### config.mk
export PLATFORM = ihp-sg13g2
export DESIGN_NAME = calc_alu_seq
export DESIGN_NICKNAME = d
export VERILOG_FILES = /design/src/rtl/calc_pkg.sv /design/src/rtl/calc_mul_seq.sv /design/src/rtl/calc_alu_seq.sv
export SDC_FILE = /design/constraint.sdc
export NUM_CORES = 1
export LEC_CHECK = 0
export ABC_AREA = 0
export BUFFER_PORTS_ARGS = -buffer_cell sg13g2_buf_4
export CORE_AREA = 20 20 83 86
export CTS_BUF_LIST = sg13g2_buf_8
export CTS_CLUSTER_DIAMETER = 50
export DETAILED_ROUTE_END_ITERATION = 10
export DIE_AREA = 0 0 103 106
export MAX_ROUTING_LAYER = Metal4
export SLEW_MARGIN = 20
export SYNTH_ARGS = -nofsm -noshare
export SYNTH_HDL_FRONTEND = slang
export SYNTH_SLANG_ARGS = --single-unit
### constraint.sdc
create_clock -name clk -period 2 [get_ports clk]
set_input_delay 0.1 -clock clk [delete_from_list [all_inputs] [get_ports clk]]
set_output_delay 0.1 -clock clk [all_outputs]
set_load 0.05 [all_outputs]
### src/rtl/calc_pkg.sv
// calc_pkg: state and operation encodings shared by the calculator sequencer.
// The multiply path is enabled by defining CALC_MUL_EN.
package calc_pkg;

   typedef logic [1:0] state_t;

   localparam state_t ST_IDLE = 2'd0;
   localparam state_t ST_EXEC = 2'd1;
   localparam state_t ST_MUL  = 2'd2;
   localparam state_t ST_DONE = 2'd3;

   typedef logic [1:0] op_t;

   localparam op_t OP_ADD = 2'b00;
   localparam op_t OP_SUB = 2'b01;
   localparam op_t OP_MUL = 2'b10;
   localparam op_t OP_ILL = 2'b11;

endpackage

### src/rtl/calc_mul_seq.sv
// calc_mul_seq: W-cycle shift-add multiplier. o_product_c is the accumulator
// value after the current cycle's add, so the parent can capture the final
// product on the same edge that retires the last step (o_last_c high).
module calc_mul_seq #(
   parameter int unsigned W = 2
) (
   input  logic             clk,
   input  logic             rst,
   input  logic             i_start,
   input  logic [W-1:0]     i_a,
   input  logic [W-1:0]     i_b,
   output logic             o_last_c,
   output logic [2*W-1:0]   o_product_c
);

   localparam int unsigned PW = 2 * W;
   localparam int unsigned CW = (W > 1) ? $clog2(W) : 1;

   logic [PW-1:0] r_acc;
   logic [PW-1:0] r_mcand;
   logic [W-1:0]  r_mplier;
   logic [CW-1:0] r_cnt;
   logic          r_run;
   logic [PW-1:0] w_sum;

   // Partial-product add for the current multiplier bit.
   always_comb begin
      w_sum       = r_acc + (r_mplier[0] ? r_mcand : '0);
      o_product_c = w_sum;
      o_last_c    = r_run && (r_cnt == CW'(W - 1));
   end

   // Accumulator, shifting operands and step counter.
   always_ff @(posedge clk or negedge rst) begin
      if (!rst) begin
         r_acc    <= '0;
         r_mcand  <= '0;
         r_mplier <= '0;
         r_cnt    <= '0;
         r_run    <= 1'b0;
      end else if (i_start) begin
         r_acc    <= '0;
         r_mcand  <= PW'(i_a);
         r_mplier <= i_b;
         r_cnt    <= '0;
         r_run    <= 1'b1;
      end else if (r_run) begin
         r_acc    <= w_sum;
         r_mcand  <= r_mcand << 1;
         r_mplier <= r_mplier >> 1;
         r_cnt    <= r_cnt + CW'(1);
         if (o_last_c) begin
            r_run <= 1'b0;
         end
      end
   end

endmodule

### src/rtl/calc_alu_seq.sv
// calc_alu_seq: operand/operation sequencer for the 2-bit add/sub calculator.
// Define CALC_MUL_EN to enable the shift-add multiply for op 10; otherwise
// op 10 completes as an illegal operation.
module calc_alu_seq
   import calc_pkg::*;
#(
   parameter int unsigned W = 2
) (
   input  logic             clk,
   input  logic             rst,
   input  logic [W-1:0]     inA,
   input  logic [W-1:0]     inB,
   input  logic             btnLoadA,
   input  logic             btnLoadB,
   input  logic             btnGo,
   input  logic [1:0]       op_sel,
   output logic [W-1:0]     alu_a,
   output logic [W-1:0]     alu_b,
   output logic             alu_op,
   input  logic [W:0]       alu_res,
   output logic [2*W-1:0]   result,
   output logic             carry_borrow,
   output logic             busy,
   output logic             done,
   output logic             err
);

   localparam int unsigned RW = 2 * W;

   logic          r_prev_a, r_prev_b, r_prev_go;
   logic          w_edge_a, w_edge_b, w_edge_go;
   logic          w_ready, w_go;
   state_t        r_state, w_state_nx;
   logic [W-1:0]  r_reg_a, r_reg_b, w_reg_a_nx, w_reg_b_nx;
   op_t           r_op, w_op_nx;
   logic [RW-1:0] r_result, w_result_nx, w_res_zext, w_res_sext;
   logic          r_cb, w_cb_nx;
   logic          r_busy, w_busy_nx;
   logic          r_done, w_done_nx;
   logic          r_err, w_err_nx;
   logic          r_alu_op, w_alu_op_nx;

`ifdef CALC_MUL_EN
   logic          w_mul_start;
   logic          w_mul_last;
   logic [RW-1:0] w_mul_prod;

   calc_mul_seq #(.W(W)) u_mul (
      .clk         (clk),
      .rst         (rst),
      .i_start     (w_mul_start),
      .i_a         (w_reg_a_nx),
      .i_b         (w_reg_b_nx),
      .o_last_c    (w_mul_last),
      .o_product_c (w_mul_prod)
   );
`endif

   // Button edges, operand loads and go acceptance (only when not busy).
   always_comb begin
      w_edge_a   = btnLoadA & ~r_prev_a;
      w_edge_b   = btnLoadB & ~r_prev_b;
      w_edge_go  = btnGo & ~r_prev_go;
      w_ready    = (r_state == ST_IDLE) || (r_state == ST_DONE);
      w_go       = w_edge_go && w_ready;
      w_reg_a_nx = (w_edge_a && w_ready) ? inA : r_reg_a;
      w_reg_b_nx = (w_edge_b && w_ready) ? inB : r_reg_b;
      w_op_nx    = w_go ? op_sel : r_op;
      w_res_zext = RW'(alu_res);
      w_res_sext = RW'($signed(alu_res));
   end

   // Next-state and registered-output logic.
   always_comb begin
      w_state_nx  = r_state;
      w_result_nx = r_result;
      w_cb_nx     = r_cb;
      w_done_nx   = 1'b0;
      w_err_nx    = r_err;
`ifdef CALC_MUL_EN
      w_mul_start = 1'b0;
`endif
      case (r_state)
         ST_IDLE, ST_DONE: begin
            if (w_go) begin
               w_err_nx = 1'b0;
               case (op_sel)
                  OP_ADD, OP_SUB: w_state_nx = ST_EXEC;
`ifdef CALC_MUL_EN
                  OP_MUL: begin
                     w_state_nx  = ST_MUL;
                     w_mul_start = 1'b1;
                  end
`endif
                  default: begin
                     w_state_nx  = ST_DONE;
                     w_result_nx = '0;
                     w_cb_nx     = 1'b0;
                     w_err_nx    = 1'b1;
                     w_done_nx   = 1'b1;
                  end
               endcase
            end
         end
         ST_EXEC: begin
            w_result_nx = (r_op == OP_SUB) ? w_res_sext : w_res_zext;
            w_cb_nx     = alu_res[W];
            w_done_nx   = 1'b1;
            w_state_nx  = ST_DONE;
         end
`ifdef CALC_MUL_EN
         ST_MUL: begin
            if (w_mul_last) begin
               w_result_nx = w_mul_prod;
               w_cb_nx     = 1'b0;
               w_done_nx   = 1'b1;
               w_state_nx  = ST_DONE;
            end
         end
`endif
         default: w_state_nx = ST_IDLE;
      endcase

      w_busy_nx = (w_state_nx == ST_EXEC);
`ifdef CALC_MUL_EN
      w_busy_nx = w_busy_nx || (w_state_nx == ST_MUL);
`endif
      w_alu_op_nx = (w_state_nx == ST_EXEC) && w_op_nx[0];
   end

   // State, operand and output registers.
   always_ff @(posedge clk or negedge rst) begin
      if (!rst) begin
         r_prev_a  <= 1'b0;
         r_prev_b  <= 1'b0;
         r_prev_go <= 1'b0;
         r_state   <= ST_IDLE;
         r_reg_a   <= '0;
         r_reg_b   <= '0;
         r_op      <= OP_ADD;
         r_result  <= '0;
         r_cb      <= 1'b0;
         r_busy    <= 1'b0;
         r_done    <= 1'b0;
         r_err     <= 1'b0;
         r_alu_op  <= 1'b0;
      end else begin
         r_prev_a  <= btnLoadA;
         r_prev_b  <= btnLoadB;
         r_prev_go <= btnGo;
         r_state   <= w_state_nx;
         r_reg_a   <= w_reg_a_nx;
         r_reg_b   <= w_reg_b_nx;
         r_op      <= w_op_nx;
         r_result  <= w_result_nx;
         r_cb      <= w_cb_nx;
         r_busy    <= w_busy_nx;
         r_done    <= w_done_nx;
         r_err     <= w_err_nx;
         r_alu_op  <= w_alu_op_nx;
      end
   end

   assign alu_a        = r_reg_a;
   assign alu_b        = r_reg_b;
   assign alu_op       = r_alu_op;
   assign result       = r_result;
   assign carry_borrow = r_cb;
   assign busy         = r_busy;
   assign done         = r_done;
   assign err          = r_err;

endmodule

==> impl_metrics.toml, run 1 <==
[status]
status = "finished clean"

[run]
maxCapViolations = 0

[yosys]
syn_avg_cell_area_um2 = 23.0
yosysSeqAreaShare_pct = 69.6
ys.warnings.count = 1
syn-instance-count = 55
synth_cell_type_count = 16
netlist_area_um2 = 1270
synth-seq-cells = 18
syn-num-nets = 69

[floorplan]
rows = 16
taps = 0
dieArea_um2 = 10900
start_util_pct = 33.6
core_area_um2 = 3770
die_y_um = 106
ios = 27
dieWidth_um = 103

[sta]
finalSetupViolations = 0
worst_pin_slew_ps = 272
fin_tns_setup_ps = 0
min_period_ps = 923
fin_worst_skew_ps = 0.711
fin_crit_sh_pct = 46.1
rsz0062_at_grt = "false"
clock.fmax_ghz = 1.08
drv_fanout = 0
hold_viol = 0
maxSlewViolCount = 0
max-slew-margin-rel_pct = 89.2

[global_routing]
use_metal3_pct = 4.38
antenna_found_initial = 0
grt_pass1_vias = 522
gr-total-overflow = 0
grt_pass1_wl_um = 3710
use_metal4_pct = 0
grt_util_all_layers_pct = 4.57
top_usage_layer = "Metal2"
grt_use_metal2_pct = 9.43
grt_max_degree = 8

[worst_setup_path]
path_max_fanout = 7
cp-start-kind = "flip-flop"
cp_slowest_cell = "dfrbpq_1"
path_buf_inv = 0
critPathTopFamily = "simple AND/OR/NAND/NOR gates"
max_stage_delay_ps = 220
criticalPathCategory = "flip-flop to flip-flop"
endpoint_kind = "flip-flop"
path_cells = "nor2b_2 > or4_1 > mux2_1"
arrival_ps = 940
cp_data_required_time_ps = 2020

[routing]
drt_pass1_iterations = 4
vias_per_cell = 5.26
ant_nets = 0
wl_um = 2290
drtIter0Drc = 9
wl_per_cell_um = 26.0
drc = 0
via_count = 463

[clocking]
cts-root-buf = "buf_8"
cts_resized = 0
cts_tree = "built"
htreeDepth = 2
clk_pin_slew_ps = 20
cts_buffers = 5
postCtsSetupRepairBufs = 0
clock_latency_ps = 140
clockBufferDepth = 2
cts_num_sinks = 18
cts_hold_buf = 0

[finish]
drive_gt1_share_pct = 37.5
fillers = 217
final_common_cell = "buf_4"
multi_input_area_um2 = 314
area_growth_pct = 39.4
postLayoutCoreUtil_pct = 46.8
antennaDiodeCount = 0
nets = 102
seq_area_um2 = 882
final_cell_mix = "26 x buf_4, 18 x dfrbpq_1, 11 x inv_1"

[power_and_ir_drop]
leakagePower_nw = 139
cellPowerDensity_nw_per_um2 = 563
ir_worst_vdd_mv = 2.21

[placed_design]
portBuffers = 26
gp_congestion = 0.580

[min_path]
hold_class = "input port to flip-flop"
## cell usage after synthesis (all sizes together)
cell | number | area, um^2
or4 | 1 | 14.5
nor3 | 1 | 9.07
nor2b | 2 | 25.4
nor4 | 2 | 21.8
o21ai | 4 | 36.3
nand2b | 2 | 18.1
nand2 | 3 | 21.8
dfrbpq | 18 | 882
buf | 2 | 21.8
inv | 9 | 49.0
mux2 | 7 | 127
a21oi | 1 | 9.07
nand4 | 1 | 10.9
nor2 | 1 | 7.26
nand3b | 1 | 12.7
## worst register-to-register path, delay by kind of cell, from the launching register on
family,cells,stage delay (ps)
flops,1,220
simple gates,2,400
mux,1,190
## routing by layer
metal | share of wire [%] | up-vias | routed length, um
Metal5 | 0 | - | 0
Metal4 | 0.87 | 0 | 20
Metal3 | 39 | 7 | 900
Metal2 | 60 | 197 | 1370
Metal1 | - | 259 | -
## final cells by class
class                   count  area share (%)
inverters                   9            2.77
multi-input cells          26            17.8
clock inverters             2           0.617
repair buffers             28            22.2
flip-flops and latches     18            49.9
clock buffers               5            6.68
## stage by stage
step	setup slack [ps]	hold slack [ps]	cell area (um^2)	power, mW	cells
2_1_floorplan	1170	132	1270	0.647	55
6_report	1080	55.6	1770	0.994	88
4_1_cts	1080	51.4	1770	1.01	88
3_5_place_dp	1090	196	1640	0.723	81
5_1_grt	1000	48.6	1770	1.03	88
3_3_place_gp	1110	196	1640	0.722	81
## flip-flops by register name, indices dropped and copies added, names as in the netlist
signal        count
r_prev_go         1
alu_a             2
r_state           2
r_prev_b          1
alu_op            1
r_prev_a          1
done              1
result            3
alu_b             2
busy              1
r_op              2
carry_borrow      1
## cell families (layout without fill, tap and decap cells)
kind of cell,count (synthesis),after routing,share of synthesized area (%)
mux,7,7,10.0
buf+inv,11,44,5.59
flops,18,18,69.6
compound gates,5,5,3.58
simple gates,14,14,11.2
## path summary, 6_finish.rpt
path | start | end | slack (ps) | cells after the start
max in group asynchronous | rst | r_op[0] | 1570 | 2
min in group asynchronous | rst | r_prev_go | 160 | 1
setup reg to reg | r_state[0] | r_op[1] | 1080 | 3
hold reg to reg | r_op[0] | result[3] | 300 | 2
hold / removal | btnLoadB | r_prev_b | 60 | 1
setup / recovery | r_state[0] | r_op[1] | 1080 | 3
## power by group
| part | internal (mW) | total [mW] | switching, mW |
|---|---|---|---|
| registers | 0.535 | 0.551 | 0.0154 |
| logic | 0.0710 | 0.166 | 0.0953 |
| clock network | 0.187 | 0.277 | 0.0907 |
(Power assumes the default switching activity.)
==> inputs of run 2 (changes only) <==
==> constraint.sdc (replaced) <==
create_clock -name clk -period 0.8 [get_ports clk]
set_input_delay 0.04 -clock clk [delete_from_list [all_inputs] [get_ports clk]]
set_output_delay 0.04 -clock clk [all_outputs]
set_load 0.05 [all_outputs]
==> run 2 against run 1 <==
The flow now finishes with violations (negative setup slack). Total power increased to 2.5 times the previous value. Cell area increased by 9.0%. Worst hold slack got worse by 2.7 ps. Combinational power increased to 2.7 times the previous value. Global-route usage increased by 0.26 points. Critical path depth unchanged. Sequential share of layout area decreased by 4.0 points. Clock power increased to 2.6 times the previous value. Largest cell class unchanged. Highest routed layer unchanged.
==> impl_metrics.toml, run 2 (synthesis results as in run 1) <==
[status]
status = "finished, violations left"
violations = "negative setup slack"

[global_routing]
grt_pass1_vias = 577
grt_pass1_wl_um = 3860
gr-total-overflow = 0
antenna_found_initial = 0
grt_max_degree = 9
grt_util_all_layers_pct = 4.83

[placed_design]
gp_congestion = 0.603
dp_hpwl_um = 1900
portBuffers = 26

[finish]
largest_reg_flops = 3
nets = 114
drive_gt1_share_pct = 41.6
antennaDiodeCount = 0
final_cell_mix = "26 x buf_4, 16 x dfrbpq_1, 12 x inv_1"
final_common_cell = "buf_4"
area_growth_pct = 52.0

[sta]
worst_pin_slew_ps = 181
maxSlewViolCount = 0
clock.fmax_ghz = 1.17
fin_tns_setup_ps = -386
fin_crit_sh_pct = 107
hold_viol = 0
finalSetupViolations = 9
drv_fanout = 0
fin_worst_skew_ps = 2.51
max-slew-margin-rel_pct = 92.8
setup_slack_ps = -55.7
rsz0062_at_grt = "true"
min_period_ps = 856

[floorplan]
dieWidth_um = 103
taps = 0
die_y_um = 106
core_area_um2 = 3770
rows = 16
ios = 27
start_util_pct = 33.6
dieArea_um2 = 10900

[power_and_ir_drop]
finalPower_mw = 2.53
cellPowerDensity_nw_per_um2 = 1310
leakagePower_nw = 134
ir_worst_vdd_mv = 21.4

[routing]
ant_nets = 0
routed-wl-metal4_um = 10
wl_metal3_um = 980
drtIter0Drc = 13
drt_pass1_iterations = 4
vias_per_cell = 5.19
wl_per_cell_um = 24.6
drt-metal2-wl_um = 1490
drc = 0
via_count = 524
wl_um = 2480

[min_path]
hold_class = "input port to flip-flop"

[run]
maxCapViolations = 0

[worst_setup_path]
cp-start-kind = "flip-flop"
path_cells = "nor2b_2 > or4_1 > mux2_1"
critPathTopFamily = "simple AND/OR/NAND/NOR gates"
path_max_fanout = 6
cp_data_required_time_ps = 820
cp_slowest_cell = "or4_1"
max_stage_delay_ps = 300
criticalPathCategory = "flip-flop to flip-flop"
path_buf_inv = 0
arrival_ps = 880
endpoint_kind = "flip-flop"

[clocking]
clock_latency_ps = 140
cts_tree = "built"
clk_pin_slew_ps = 30
cts-root-buf = "buf_8"
clockBufferDepth = 2
htreeDepth = 2
cts_buffers = 5
cts_num_sinks = 18
[run 2: metal layers]
layer	vias to the layer above	global-route usage, %	part of all wire (%)
Metal1	287	-	-
Metal4	0	0	0.40
Metal3	4	4.54	40
Metal2	233	10.1	60
Metal5	-	-	0
[run 2: layout make-up]
type                       instances  area, um^2
clock buffer                       5         118
timing repair buffer              40         512
multi-input combinational         26         345
sequential                        18         885
clock inverter                     3        16.3
fill                             205        1850
inverter                           9        49.0
[run 2: stage by stage]
step / std cells / setup slack, ps / util [%] / area [um^2] / hold slack [ps]
5_1_grt: 101 / -93.8 / 51.0 / 1930 / 52.2
3_3_place_gp: 85 / -34.5 / 44.3 / 1670 / 137
2_1_floorplan: 55 / -28.6 / - / 1270 / 72.2
6_report: 101 / -55.7 / 51.0 / 1930 / 52.9
3_5_place_dp: 85 / -61.1 / 44.3 / 1670 / 137
4_1_cts: 99 / -45.6 / 50.1 / 1890 / 50.5
[run 2: worst register-to-register path, delay by kind of cell, from the launching register on]
kind	cells	stage delay, ps
flops	1	190
mux	1	160
simple gates	2	400
[run 2: path summary, 6_finish.rpt]
| check | startpoint | endpoint | slack (ps) | cells after the start |
|---|---|---|---|---|
| max in group asynchronous | rst | alu_a[1] | 470 | 2 |
| min in group asynchronous | rst | alu_op | 90 | 1 |
| hold / removal | op_sel[1] | busy | 50 | 2 |
| setup reg to reg | r_state[0] | r_op[1] | -60 | 3 |
| hold reg to reg | result[1] | result[1] | 300 | 2 |
| setup / recovery | r_state[0] | r_op[1] | -60 | 3 |
[run 2: what timing repair did]
item                                    CTS  global route
gates resized for setup                   2             3
endpoints found under the hold margin     3             0
hold buffers                              3             0
endpoints found under the setup margin    8            13
setup buffers                             3             2
pin swaps                                 2             1
[run 2: where the power goes]
part / internal (mW) / switching [mW]
clock: 0.471 / 0.237
combinational: 0.194 / 0.248
sequential: 1.34 / 0.0395
total: 2.00 / 0.525
